===== src/rtl/maxpool_pkg.sv =====
// Shared types and elaboration helpers for the max-pool window address generators.
package maxpool_pkg;

  typedef enum logic [1:0] {
    ST_IDLE = 2'd0,
    ST_RUN  = 2'd1,
    ST_DONE = 2'd2
  } ch_state_e;

  function automatic int clog2(input int v);
    int r;
    r = 0;
    for (int i = 0; i < 31; i++)
      if ((1 << i) < v) r = i + 1;
    return r;
  endfunction

  function automatic int out_size(input int m, input int p, input int s);
    return (m - p) / s + 1;
  endfunction

  // Counter/selector widths never collapse to zero bits for degenerate sizes.
  function automatic int cnt_w(input int n);
    return (clog2(n) < 1) ? 1 : clog2(n);
  endfunction

  function automatic int sel_w(input int p);
    return cnt_w(p * p);
  endfunction

endpackage


===== src/rtl/maxpool_window_addr_ch.sv =====
// One max-pool address channel: IDLE/RUN/DONE FSM, window counters and address adder.
// Optional abort input when MAXPOOL_FILL_ABORT_EN is defined.
module maxpool_window_addr_ch
  import maxpool_pkg::*;
#(
  parameter int MATRIX_SIZE = 16,
  parameter int ADD_SIZE    = 14,
  parameter int POOL_SIZE   = 2,
  parameter int STRIDE      = 2,
  parameter int SEL_W       = sel_w(POOL_SIZE)
) (
  input  logic                clk,
  input  logic                reset,
  input  logic                start,
  input  logic [ADD_SIZE-1:0] base_addr,
  input  logic                ready,
`ifdef MAXPOOL_FILL_ABORT_EN
  input  logic                abort,
`endif
  output logic [ADD_SIZE-1:0] add_out,
  output logic [SEL_W-1:0]    sel,
  output logic                valid,
  output logic                win_last,
  output logic                busy,
  output logic                done
);

  localparam int OUT_SIZE = out_size(MATRIX_SIZE, POOL_SIZE, STRIDE);
  localparam int OW       = cnt_w(OUT_SIZE);
  localparam int KW       = cnt_w(POOL_SIZE);

  ch_state_e           state_q, state_d;
  logic [ADD_SIZE-1:0] base_q, base_d;
  logic [OW-1:0]       out_row_q, out_row_d, out_col_q, out_col_d;
  logic [KW-1:0]       k_row_q, k_row_d, k_col_q, k_col_d;

  logic kc_last, kr_last, oc_last, or_last, final_elem, xfer, abort_req;
  logic [ADD_SIZE-1:0] row_a, col_a, addr;
  logic [SEL_W-1:0]    sel_raw;

`ifdef MAXPOOL_FILL_ABORT_EN
  assign abort_req = abort;
`else
  assign abort_req = 1'b0;
`endif

  assign kc_last    = (k_col_q   == KW'(POOL_SIZE - 1));
  assign kr_last    = (k_row_q   == KW'(POOL_SIZE - 1));
  assign oc_last    = (out_col_q == OW'(OUT_SIZE - 1));
  assign or_last    = (out_row_q == OW'(OUT_SIZE - 1));
  assign final_elem = kc_last && kr_last && oc_last && or_last;
  // Abort wins over a transfer in the same cycle, so it also blocks counting.
  assign xfer       = (state_q == ST_RUN) && ready && !abort_req;

  // Address arithmetic is deliberately modulo 2^ADD_SIZE.
  assign row_a   = ADD_SIZE'(out_row_q) * ADD_SIZE'(STRIDE) + ADD_SIZE'(k_row_q);
  assign col_a   = ADD_SIZE'(out_col_q) * ADD_SIZE'(STRIDE) + ADD_SIZE'(k_col_q);
  assign addr    = base_q + row_a * ADD_SIZE'(MATRIX_SIZE) + col_a;
  assign sel_raw = SEL_W'(k_row_q) * SEL_W'(POOL_SIZE) + SEL_W'(k_col_q);

  always_ff @(posedge clk or posedge reset) begin
    if (reset) begin
      state_q   <= ST_IDLE;
      base_q    <= '0;
      out_row_q <= '0;
      out_col_q <= '0;
      k_row_q   <= '0;
      k_col_q   <= '0;
    end else begin
      state_q   <= state_d;
      base_q    <= base_d;
      out_row_q <= out_row_d;
      out_col_q <= out_col_d;
      k_row_q   <= k_row_d;
      k_col_q   <= k_col_d;
    end
  end

  always_comb begin
    state_d = state_q;
    unique case (state_q)
      ST_IDLE: if (start) state_d = ST_RUN;
      ST_RUN: begin
        if (abort_req)               state_d = ST_IDLE;
        else if (xfer && final_elem) state_d = ST_DONE;
      end
      ST_DONE: state_d = ST_IDLE;
      default: state_d = ST_IDLE;
    endcase
  end

  // k_col runs fastest, then k_row, out_col, out_row.
  always_comb begin
    base_d    = base_q;
    out_row_d = out_row_q;
    out_col_d = out_col_q;
    k_row_d   = k_row_q;
    k_col_d   = k_col_q;
    if (state_q == ST_IDLE && start) begin
      base_d    = base_addr;
      out_row_d = '0;
      out_col_d = '0;
      k_row_d   = '0;
      k_col_d   = '0;
    end else if (xfer) begin
      if (!kc_last) k_col_d = k_col_q + 1'b1;
      else begin
        k_col_d = '0;
        if (!kr_last) k_row_d = k_row_q + 1'b1;
        else begin
          k_row_d = '0;
          if (!oc_last) out_col_d = out_col_q + 1'b1;
          else begin
            out_col_d = '0;
            out_row_d = or_last ? '0 : out_row_q + 1'b1;
          end
        end
      end
    end
  end

  always_comb begin
    valid    = (state_q == ST_RUN);
    busy     = (state_q != ST_IDLE);
    done     = (state_q == ST_DONE);
    win_last = valid && kr_last && kc_last;
    add_out  = valid ? addr : '0;
    sel      = valid ? sel_raw : '0;
  end

endmodule


===== src/rtl/maxpool_window_addr_array.sv =====
// Array of independent max-pool window address channels over packed per-channel buses.
// Define MAXPOOL_FILL_ABORT_EN to add a per-channel abort input.
module maxpool_window_addr_array
  import maxpool_pkg::*;
#(
  parameter int MATRIX_SIZE = 16,
  parameter int ADD_SIZE    = 14,
  parameter int ARRAY_SIZE  = 9,
  parameter int POOL_SIZE   = 2,
  parameter int STRIDE      = 2,
  localparam int SEL_W      = sel_w(POOL_SIZE)
) (
  input  logic                           clk,
  input  logic                           reset,
  input  logic [ARRAY_SIZE-1:0]          start,
  input  logic [ARRAY_SIZE*ADD_SIZE-1:0] base_addr,
  input  logic [ARRAY_SIZE-1:0]          ready,
`ifdef MAXPOOL_FILL_ABORT_EN
  input  logic [ARRAY_SIZE-1:0]          abort,
`endif
  output logic [ARRAY_SIZE*ADD_SIZE-1:0] add_out,
  output logic [ARRAY_SIZE*SEL_W-1:0]    sel,
  output logic [ARRAY_SIZE-1:0]          valid,
  output logic [ARRAY_SIZE-1:0]          win_last,
  output logic [ARRAY_SIZE-1:0]          busy,
  output logic [ARRAY_SIZE-1:0]          done
);

  if (POOL_SIZE < 1 || STRIDE < 1 || POOL_SIZE > MATRIX_SIZE) begin : g_bad_size
    $error("maxpool_window_addr_array: invalid POOL_SIZE/STRIDE");
  end
  if ((MATRIX_SIZE - POOL_SIZE) % STRIDE != 0) begin : g_bad_stride
    $error("maxpool_window_addr_array: (MATRIX_SIZE-POOL_SIZE) not divisible by STRIDE");
  end

  for (genvar i = 0; i < ARRAY_SIZE; i++) begin : g_ch
    maxpool_window_addr_ch #(
      .MATRIX_SIZE(MATRIX_SIZE),
      .ADD_SIZE   (ADD_SIZE),
      .POOL_SIZE  (POOL_SIZE),
      .STRIDE     (STRIDE),
      .SEL_W      (SEL_W)
    ) u_ch (
      .clk      (clk),
      .reset    (reset),
      .start    (start[i]),
      .base_addr(base_addr[i*ADD_SIZE +: ADD_SIZE]),
      .ready    (ready[i]),
`ifdef MAXPOOL_FILL_ABORT_EN
      .abort    (abort[i]),
`endif
      .add_out  (add_out[i*ADD_SIZE +: ADD_SIZE]),
      .sel      (sel[i*SEL_W +: SEL_W]),
      .valid    (valid[i]),
      .win_last (win_last[i]),
      .busy     (busy[i]),
      .done     (done[i])
    );
  end

endmodule


===== config.mk =====
export PLATFORM = ihp-sg13g2
export DESIGN_NAME = maxpool_window_addr_array
export DESIGN_NICKNAME = d
export VERILOG_FILES = /design/src/rtl/maxpool_pkg.sv /design/src/rtl/maxpool_window_addr_ch.sv /design/src/rtl/maxpool_window_addr_array.sv
export SDC_FILE = /design/constraint.sdc
export NUM_CORES = 1
export LEC_CHECK = 0
export BUFFER_PORTS_ARGS = -buffer_cell sg13g2_buf_2
export CAP_MARGIN = 20
export CELL_PAD_IN_SITES_DETAIL_PLACEMENT = 1
export CELL_PAD_IN_SITES_GLOBAL_PLACEMENT = 2
export CORE_ASPECT_RATIO = 1.5
export CORE_MARGIN = 20
export CORE_UTILIZATION = 36
export CTS_CLUSTER_DIAMETER = 60
export DETAILED_ROUTE_END_ITERATION = 8
export PLACE_DENSITY = 0.83
export SLEW_MARGIN = 30
export SYNTH_ARGS = -nofsm -noshare
export SYNTH_HDL_FRONTEND = slang
export SYNTH_SLANG_ARGS = --single-unit

===== constraint.sdc =====
create_clock -name clk -period 5.2 [get_ports clk]
set_clock_uncertainty 0.1 [all_clocks]
set_input_delay 0.52 -clock clk [delete_from_list [all_inputs] [get_ports clk]]
set_output_delay 0.52 -clock clk [all_outputs]
set_load 0.005 [all_outputs]

==> flow_summary.json, run 1 <==
{
  "crit_path_end_kind": "output pin",
  "synth_nets": 1836,
  "die_w_um": 259,
  "initial_core_util": 0.364,
  "p_leak_uw": 2.64,
  "stdcell_area_um2": 29000,
  "vias_per_cell": 5.87,
  "cts_root_buffer": "buf_16",
  "switchingPower_uw": 1670,
  "io_buffers": 325,
  "grt_pass1_vias": 12277,
  "ys.flop_type": "dfrbpq_1",
  "path_clk_slew_ns": 0.03,
  "ys_top_cells_by_area": "dfrbpq_1 41%, xnor2_1 8.8%, mux2_1 8.5%",
  "clkPwrFrac": 0.277,
  "syn_to_final_growth_pct": 11.8,
  "ys.warnings.count": 1,
  "num_rows": 86,
  "final_cells": 1891,
  "antenna_cells": 0,
  "gp_congestion": 0.572,
  "die_area_um2": 95500,
  "yosysTopAreaCell": "dfrbpq_1",
  "cts_resized": 0,
  "status": "complete, no violations",
  "fillers": 4982,
  "grt_usage": 0.0788,
  "crit_required_ns": 4.58,
  "drv_slew": 0,
  "multi_input_area_um2": 12500,
  "taps": 0,
  "combinationalPowerShare": 0.255,
  "synth_common_cells": "247 x nor2_1, 216 x dfrbpq_1, 166 x buf_1",
  "power.internal_uw": 4690,
  "hold_class": "flop to flop",
  "wl_um": 58500,
  "critical_path_class": "flop to output pin",
  "nNetsFinal": 2028,
  "vias": 11103,
  "overflow": 0,
  "synth_most_common_cell": "nor2_1",
  "seq_power_share": 0.468,
  "hold_buffers": 0,
  "cp.arrival_ns": 2.08,
  "postRouteAntennaNets": 0,
  "final-hold-violation-count": 0,
  "finalSetupTns_ns": 0,
  "drive_gt1_frac": 0.216,
  "die_h_um": 369,
  "clk_latency_ns": 0.26,
  "clockBufferDepth": 3,
  "swShare": 0.263,
  "ir_drop_mv": 2.37,
  "drv_fanout": 0,
  "post-cts-setup-buffers": 0,
  "fmax_mhz": 370,
  "fin_crit_ns": 2.70,
  "seq_area_um2": 10600,
  "clock-sinks": 216,
  "cts_buffers": 39,
  "cp_max_fo": 6,
  "dp_hpwl_um": 47800,
  "post_dp_cell_area_um2": 27000,
  "drt_iter0_markers": 405,
  "wl_per_cell_um": 30.9,
  "cp-start-kind": "flop",
  "fin_crit_sh": 0.519,
  "grt_pass1_wl_um": 88000,
  "grt_max_degree": 9,
  "max_slew_margin": 0.830,
  "drc": 0,
  "io_pins": 326,
  "postSynthCellCount": 1690,
  "grt_antenna_before_repair": 0,
  "syn_area_um2": 25900,
  "synth-seq-cells": 216,
  "p_per_area_nw_per_um2": 220,
  "cts_tree": "built",
  "cap_viol_max_count": 0,
  "htree_levels": 3,
  "tightest_slew_ns": 0.425,
  "synth_area_per_cell_um2": 15.3,
  "synth_top_area_frac": 0.408,
  "dp_cells": 1841,
  "setup_viol": 0,
  "core_um2": 71200,
  "finalCoreUtilization": 0.407,
  "total_power_uw": 6360,
  "netlist-cell-type-count": 38,
  "rsz0062_at_grt": "false",
  "yosysSeqAreaShare": 0.408,
  "dr.pass1.iters": 4
}
==> per-layer routing <==
| metal | GRT usage | wire length, um | vias up |
|---|---|---|---|
| Metal1 | - | - | 5908 |
| Metal2 | 0.181 | 29900 | 5149 |
| Metal3 | 0.137 | 28400 | 46 |
| Metal4 | 0 | 175 | 0 |
| Metal5 | 0 | 0 | - |
==> layout by cell type, fill, tap and decap left out, types with 22 or more instances in the layout <==
master and instances:
buf_2 325, nor2_1 247, dfrbpq_1 216, xnor2_1 158, nand2_1 123, mux2_1 121, o21ai_1 83, buf_1 80
and2_1 75, inv_1 56, nand3_1 56, xor2_1 54, a21oi_1 43, buf_16 41, nand2b_1 22, or2_1 22
nor2b_1 22
==> worst max-delay path, cell delays in order, from the launching register on <==
cell      delay, ns
dfrbpq_1       0.24
a22oi_1        0.12
o21ai_1        0.21
a21oi_2        0.10
a221oi_1       0.40
o21ai_1        0.20
a21oi_2        0.15
nand3_1        0.13
mux2_1         0.18
buf_2          0.09
==> cell type report <==
| cell class | count | share of cell area |
|---|---|---|
| clock inverter | 6 | 0.00169 |
| inverter | 63 | 0.0123 |
| timing repair buffer | 405 | 0.122 |
| sequential | 216 | 0.365 |
| multi-input combinational | 1157 | 0.432 |
| clock buffer | 44 | 0.0666 |
==> final timing paths <==
kind,slack [ns],cells past startpoint,endpoint,start
worst max-delay path,2.50,9,add_out[83],g_ch[5].u_ch.out_col_q[0]
worst min-delay path,0.22,1,g_ch[4].u_ch.state_q[1],g_ch[4].u_ch.out_row_q[2]
worst max register to register,3.43,9,g_ch[5].u_ch.out_row_q[2],g_ch[5].u_ch.state_q[1]
worst min register to register,0.22,1,g_ch[4].u_ch.state_q[1],g_ch[4].u_ch.out_row_q[2]
max in group asynchronous,3.20,7,g_ch[4].u_ch.k_col_q,reset
min in group asynchronous,0.56,2,g_ch[1].u_ch.base_q[0],reset
==> power by group through the flow <==
stage               logic, uW  registers [uW]  clock network (uW)
global placement         1610            2980                   0
finish                   1620            2980                1760
detailed placement       1640            2990                   0
global route             1820            3020                1850
floorplan                1400            2780                   0
CTS                      1660            2980                1790
==> logic make-up after synthesis <==
family,synth area share
AOI/OAI and AO/OA,0.0706
xor gates and xnor gates,0.119
buffers and inverters,0.109
DFF,0.408
muxes,0.0855
and+or+nand+nor,0.208
==> metrics by stage <==
step	setup slack, ns	hold WS [ns]
6_report	2.50	0.218
4_1_cts	2.47	0.225
2_1_floorplan	0.715	0.193
3_5_place_dp	2.79	0.217
5_1_grt	2.28	0.243
3_3_place_gp	2.85	0.217
==> flip-flops by register name, indices dropped and copies added, names as in the netlist <==
signal	cells
g_ch.u_ch.out_row_q	27
g_ch.u_ch.k_row_q	9
g_ch.u_ch.k_col_q	9
g_ch.u_ch.state_q	18
g_ch.u_ch.out_col_q	27
g_ch.u_ch.base_q	126
Power figures use the tool's default switching activity.
==> inputs of run 2 (changes only) <==
--- a/config.mk
+++ b/config.mk
@@ -5,16 +5,17 @@
 export SDC_FILE = /design/constraint.sdc
 export NUM_CORES = 1
 export LEC_CHECK = 0
+export ABC_AREA = 1
 export BUFFER_PORTS_ARGS = -buffer_cell sg13g2_buf_2
 export CAP_MARGIN = 20
 export CELL_PAD_IN_SITES_DETAIL_PLACEMENT = 1
 export CELL_PAD_IN_SITES_GLOBAL_PLACEMENT = 2
 export CORE_ASPECT_RATIO = 1.5
 export CORE_MARGIN = 20
-export CORE_UTILIZATION = 36
+export CORE_UTILIZATION = 31
 export CTS_CLUSTER_DIAMETER = 60
 export DETAILED_ROUTE_END_ITERATION = 8
-export PLACE_DENSITY = 0.83
+export PLACE_DENSITY = 0.8
 export SLEW_MARGIN = 30
 export SYNTH_ARGS = -nofsm -noshare
 export SYNTH_HDL_FRONTEND = slang
==> constraint.sdc (replaced) <==
create_clock -name clk -period 2.17 [get_ports clk]
set_clock_uncertainty 0.1 [all_clocks]
set_input_delay 0.217 -clock clk [delete_from_list [all_inputs] [get_ports clk]]
set_output_delay 0.217 -clock clk [all_outputs]
set_load 0.005 [all_outputs]
==> run 2 against run 1 <==
- setup slack worse by 2.6 ns
- cell count up 23%
- design area is 7.2% higher
- sequential share of layout area fell by 2.2 points
- non-clock buffer count increased by 332
- largest power group is now combinational logic
- die area grew 1.8%
- sequential power rose to 2.9 times the previous value
- critical path depth increased by 7
- the run now ends with negative setup slack unresolved
==> flow_summary.json, run 2 <==
{
  "status": "finished, violations left",
  "violations": "negative setup slack",
  "top_regs": "g_ch.u_ch.base_q: 126 flops, g_ch.u_ch.out_col_q: 27 flops, g_ch.u_ch.out_row_q: 27 flops",
  "drc": 0,
  "grtUsagemetal2": 0.219,
  "synth_common_cells": "246 x nor2_1, 240 x inv_1, 216 x dfrbpq_1",
  "path_clk_slew_ns": 0.02,
  "num_rows": 87,
  "dp_hpwl_um": 47900,
  "cp-start-kind": "flop",
  "fin_crit_ns": 2.28,
  "tightest_slew_ns": 0.297,
  "clock-sinks": 216,
  "total_power_uw": 24400,
  "wl_per_cell_um": 27.7,
  "die_w_um": 261,
  "worst_path_dominant_cell_family": "simple AND/OR/NAND/NOR gates",
  "cts_tree": "built",
  "dr.pass1.iters": 4,
  "synth_area_per_cell_um2": 14.2,
  "grt_usage": 0.0860,
  "initial_core_util": 0.314,
  "largest_register_ffs": 126,
  "fillers": 5303,
  "grt_antenna_before_repair": 0,
  "drv_slew": 0,
  "yosysSeqAreaShare": 0.465,
  "synth_most_common_cell": "nor2_1",
  "timing.hold.ws_ns": 0.0419,
  "overflow": 0,
  "wl_metal4_um": 946,
  "regMostFlops": "g_ch.u_ch.base_q",
  "crit_required_ns": 1.85,
  "grt_pass1_vias": 13590,
  "max_stage_delay_ns": 0.19,
  "drive_gt1_frac": 0.266,
  "antenna_cells": 0,
  "drv_fanout": 0,
  "cts_root_buffer": "buf_16",
  "cap_viol_max_count": 0,
  "use_metal4": 0.00227,
  "postSynthCellCount": 1603,
  "final_cell_mix": "353 x buf_2, 353 x buf_1, 230 x inv_1",
  "gp_congestion": 0.581,
  "syn_area_um2": 22800,
  "critical_path_class": "flop to output pin",
  "setup_viol": 13,
  "yosysTopAreaCell": "dfrbpq_1",
  "route.metal3.wl_um": 27700,
  "clockBufferDepth": 3,
  "clk_latency_ns": 0.26,
  "metal3_usage": 0.133,
  "grt-busiest-layer": "Metal2",
  "cp_max_fo": 3,
  "taps": 0,
  "synth-seq-cells": 216,
  "ys.warnings.count": 1,
  "io_buffers": 325,
  "ir_drop_mv": 10.8,
  "syn_to_final_growth_pct": 36.3,
  "fmax_mhz": 439,
  "final-hold-violation-count": 0,
  "critPathBufInv": 3,
  "netlist-cell-type-count": 25,
  "slowest_stage": "dfrbpq_2",
  "wl_metal2_um": 35600,
  "ys_top_cells_by_area": "dfrbpq_1 46%, nor2_1 7.8%, mux2_1 7.3%",
  "io_pins": 326,
  "grt_pass1_wl_um": 97800,
  "ys.flop_type": "dfrbpq_1",
  "crit_top_cell": "nand3_1",
  "die_h_um": 372,
  "vias_per_cell": 5.44,
  "fin_crit_sh": 1.05,
  "drt_iter0_markers": 480,
  "die_area_um2": 97200,
  "seq_area_um2": 10700,
  "max_slew_margin": 0.882,
  "dp_slack_ns": 0.182,
  "setup_slack_ns": -0.110,
  "synth_top_area_frac": 0.465,
  "htree_levels": 3,
  "p_per_area_nw_per_um2": 787,
  "postRouteAntennaNets": 0,
  "grt_max_degree": 9,
  "hold_class": "input pin to flop",
  "p_leak_uw": 2.57,
  "rsz0062_at_grt": "true",
  "nNetsFinal": 2455,
  "wl_um": 64200,
  "crit_chain": "nand2_2 -> o21ai_1 -> buf_1 -> nand2_2 -> nand3_1 -> nand3_1 -> nand2b_1 -> nand3_1 -> nand2b_1 -> nand3_1 -> nor2_2 -> nand2_2 -> nor3_2 -> buf_2 -> nor3_2 -> buf_2",
  "synth_nets": 1749,
  "cp.arrival_ns": 1.96,
  "cts_buffers": 40,
  "crit_path_end_kind": "output pin",
  "multi_input_area_um2": 10700,
  "vias": 12604,
  "core_um2": 72600
}
## run 2: cell types whose count changed after synthesis, moves of 70 or more
| cell | previous run | this run |
|---|---|---|
| inv_1 | 55 | 240 |
| xnor2_1 | 158 | 0 |
| a21oi_1 | 43 | 164 |
| buf_1 | 166 | 64 |
| nand2_1 | 123 | 200 |
| nor3_1 | 11 | 83 |
| and2_1 | 75 | 5 |
## run 2: cell families after synthesis
| group | count (synthesis) | share of synthesized area |
|---|---|---|
| AO/OA/AOI/OAI | 259 | 0.106 |
| XOR/XNOR | 33 | 0.0210 |
| buffers and inverters | 314 | 0.0864 |
| flip-flops | 216 | 0.465 |
| multiplexers | 91 | 0.0725 |
| AND/OR/NAND/NOR | 690 | 0.249 |
## run 2: worst register-to-register path: cells and delay by family, from the launching register on
family                 cells  stage delay (ns)
AND/OR/NAND/NOR            7             0.78
flip-flops                 1             0.18
buffers and inverters      5             0.37
AO/OA/AOI/OAI              1             0.12
## run 2: final timing paths
| path | startpoint | end | slack [ns] | depth (start not counted) |
|---|---|---|---|---|
| setup / recovery | g_ch[5].u_ch.k_col_q | add_out[82] | -0.11 | 16 |
| hold / removal | base_addr[20] | g_ch[1].u_ch.base_q[6] | 0.04 | 3 |
| setup reg to reg | g_ch[2].u_ch.state_q[1] | g_ch[2].u_ch.out_row_q[1] | 0.47 | 13 |
| hold reg to reg | g_ch[8].u_ch.base_q[6] | g_ch[8].u_ch.base_q[6] | 0.20 | 2 |
| max in group asynchronous | reset | g_ch[7].u_ch.state_q[1] | 1.12 | 5 |
| min in group asynchronous | reset | g_ch[1].u_ch.base_q[4] | 0.27 | 3 |
## run 2: timing repair
action / in CTS / in global routing
setup buffers: 330 / 99
pin swaps: 30 / 75
resized for setup: 46 / 129
endpoints found under the hold margin: 19 / 8
hold buffers: 19 / 8
endpoints found under the setup margin: 25 / 65
## run 2: power breakdown
group | internal [uW] | switching (uW)
Sequential | 7730 | 881
Combinational | 5390 | 6010
Clock | 3030 | 1380
Total | 16200 | 8260
## run 2: routing by layer
layer,up-vias,part of all wire
Metal1,6717,-
Metal2,5745,0.55
Metal3,142,0.43
Metal4,0,0.015
Metal5,-,0
## run 2: per-stage QoR
stage	cells	utilization	instance area, um^2	setup TNS, ns
2_1_floorplan	1603	-	22800	0
3_3_place_gp	1937	0.354	25700	0
3_5_place_dp	1937	0.354	25700	0
4_1_cts	2337	0.421	30600	0
5_1_grt	2319	0.427	31000	-8.06
6_report	2319	0.427	31000	-0.746
## run 2: layout make-up
class	count	share of cell area
clock buffer	47	0.0659
clock inverter	5	0.00111
inverter	241	0.0437
multi-input combinational	1073	0.343
sequential	216	0.343
timing repair buffer	737	0.203
==> inputs of run 3 (changes only) <==
==> constraint.sdc (replaced) <==
create_clock -name clk -period 2.17 [get_ports clk]
set_clock_uncertainty 0.1 [all_clocks]
set_input_delay 0.1085 -clock clk [delete_from_list [all_inputs] [get_ports clk]]
set_output_delay 0.1085 -clock clk [all_outputs]
set_load 0.005 [all_outputs]
==> run 3 against run 2 <==
- the run still ends with negative setup slack unresolved
- die area unchanged
- total power fell by 4.3%
- clock power is 2% lower
- setup slack lost 0.15 ns
- fmax is 6.3% lower
- design area rose by 2.7%
- cell count up 1.2%
- via count up 1.0%
- sequential cell count unchanged
- critical path depth grew 6
- largest cell class unchanged
==> flow_summary.json, run 3 (synthesis gave the netlist of run 2 again) <==
{
  "status": "finished, violations left",
  "violations": "negative setup slack",
  "max_slew_margin": 0.873,
  "max_stage_delay_ns": 0.20,
  "power.internal_uw": 15500,
  "clockBufferDepth": 3,
  "crit_path_end_kind": "output pin",
  "wl_um": 64700,
  "slowest_stage": "dfrbpq_2",
  "top_regs": "g_ch.u_ch.base_q: 126 flops, g_ch.u_ch.out_col_q: 27 flops, g_ch.u_ch.out_row_q: 27 flops",
  "cts_tree": "built",
  "fin_crit_sh": 1.12,
  "vias": 12735,
  "crit_top_cell": "buf_1",
  "critical_path_class": "flop to output pin",
  "syn_to_final_growth_pct": 39.9,
  "hold_class": "input pin to flop",
  "io_pins": 326,
  "io_buffers": 325,
  "cap_viol_max_count": 0,
  "regMostFlops": "g_ch.u_ch.base_q",
  "fmax_mhz": 411,
  "die_w_um": 261,
  "crit_chain": "nor2_2 -> o21ai_1 -> buf_1 -> buf_1 -> buf_1 -> buf_1 -> buf_1 -> buf_1 -> buf_1 -> buf_1 -> buf_1 -> buf_1 -> buf_1 -> buf_1 -> buf_1 -> buf_1 -> buf_1 -> buf_1 -> buf_1 -> o21ai_1 -> nor2b_1 -> buf_2",
  "grt_pass1_wl_um": 91900,
  "finalCoreUtilization": 0.439,
  "drv_slew": 0,
  "htree_levels": 3,
  "cp-start-kind": "flop",
  "clk_latency_ns": 0.26,
  "final-hold-violation-count": 0,
  "num_rows": 87,
  "drive_gt1_frac": 0.226,
  "cts_root_buffer": "buf_16",
  "p_per_area_nw_per_um2": 733,
  "stdcell_area_um2": 31900,
  "cts_buffers": 40,
  "gp_congestion": 0.587,
  "drt_iter0_markers": 456,
  "ir_drop_mv": 14.5,
  "nNetsFinal": 2480,
  "drv_fanout": 0,
  "fin_crit_ns": 2.43,
  "grt_usage": 0.0808,
  "post_dp_cell_area_um2": 25700,
  "final_common_cell": "buf_2",
  "swShare": 0.336,
  "vias_per_cell": 5.43,
  "dr.pass1.iters": 4,
  "grt_pass1_vias": 13083,
  "timing.hold.ws_ns": 0.0834,
  "initial_core_util": 0.314,
  "antenna_cells": 0,
  "final_cell_mix": "328 x buf_2, 291 x buf_1, 240 x inv_1",
  "wl_per_cell_um": 27.6,
  "combinationalPowerShare": 0.447,
  "crit_required_ns": 1.96,
  "clkPwrFrac": 0.185,
  "tightest_slew_ns": 0.318,
  "die_area_um2": 97200,
  "dp_hpwl_um": 47900,
  "rsz0062_at_grt": "true",
  "path_clk_slew_ns": 0.02,
  "postRouteAntennaNets": 0,
  "cp_max_fo": 4,
  "core_um2": 72600,
  "grt_antenna_before_repair": 0,
  "p_leak_uw": 2.55,
  "setup_viol": 4,
  "cp.arrival_ns": 2.22,
  "clock-sinks": 216,
  "setup_slack_ns": -0.262,
  "grt_max_degree": 9,
  "taps": 0,
  "drc": 0,
  "die_h_um": 372,
  "overflow": 0,
  "seq_power_share": 0.368,
  "switchingPower_uw": 7860,
  "largest_register_ffs": 126
}
## run 3: path summary, 6_finish.rpt
| check | startpoint | endpoint | depth (start not counted) | slack (ns) |
|---|---|---|---|---|
| max | g_ch[2].u_ch.out_col_q[0] | add_out[30] | 22 | -0.26 |
| min | start[4] | g_ch[4].u_ch.base_q[5] | 3 | 0.08 |
| max reg2reg | g_ch[5].u_ch.k_col_q | g_ch[5].u_ch.out_row_q[1] | 23 | 0.11 |
| min reg2reg | g_ch[8].u_ch.base_q[6] | g_ch[8].u_ch.base_q[6] | 2 | 0.20 |
| max in group asynchronous | reset | g_ch[8].u_ch.state_q[1] | 5 | 1.23 |
| min in group asynchronous | reset | g_ch[7].u_ch.base_q[8] | 3 | 0.19 |
## run 3: final cells by class
| type | count | area, um^2 |
|---|---|---|
| clock buffer | 44 | 1970 |
| clock inverter | 10 | 68.9 |
| fill | 5192 | 40700 |
| inverter | 241 | 1330 |
| multi-input combinational | 1073 | 10400 |
| sequential | 216 | 10600 |
| timing repair buffer | 762 | 7420 |
## run 3: repair_timing
action	4_1_cts	5_1_grt
hold buffers	143	0
setup endpoints to repair	9	34
setup buffers	28	190
gates resized for setup	8	79
endpoints found under the hold margin	144	0
pin swaps	11	55
## run 3: metal layers
metal | vias to the layer above | share of wire | track usage | routed length (um)
Metal1 | 6776 | - | - | -
Metal2 | 5838 | 0.56 | 0.205 | 36100
Metal3 | 119 | 0.43 | 0.127 | 27600
Metal4 | 2 | 0.014 | 0 | 892
Metal5 | - | 0.00017 | 0 | 11
## run 3: critical path: cells and delay by family, from the launching register on
family                 cells  cell delay (ns)
DFF                        1             0.20
buffers and inverters     18             1.39
and+or+nand+nor            2             0.12
AOI/OAI and AO/OA          2             0.26
## run 3: stage by stage
stage / instances / setup TNS (ns) / setup WS, ns / total power, uW
floorplan: 1603 / 0 / 0.628 / 13800
global placement: 1938 / 0 / 0.341 / 17700
detailed placement: 1938 / 0 / 0.260 / 17900
CTS: 2163 / 0 / 0.00233 / 22500
global route: 2346 / -3.99 / -0.440 / 25000
finish: 2346 / -0.399 / -0.262 / 23400
## run 3: power groups by stage
| stage | clock network (uW) | registers, uW | logic (uW) |
|---|---|---|---|
| floorplan | 0 | 8290 | 5530 |
| global placement | 0 | 8510 | 9150 |
| detailed placement | 0 | 8580 | 9310 |
| CTS | 4370 | 8550 | 9590 |
| global route | 4540 | 8760 | 11700 |
| finish | 4320 | 8600 | 10400 |
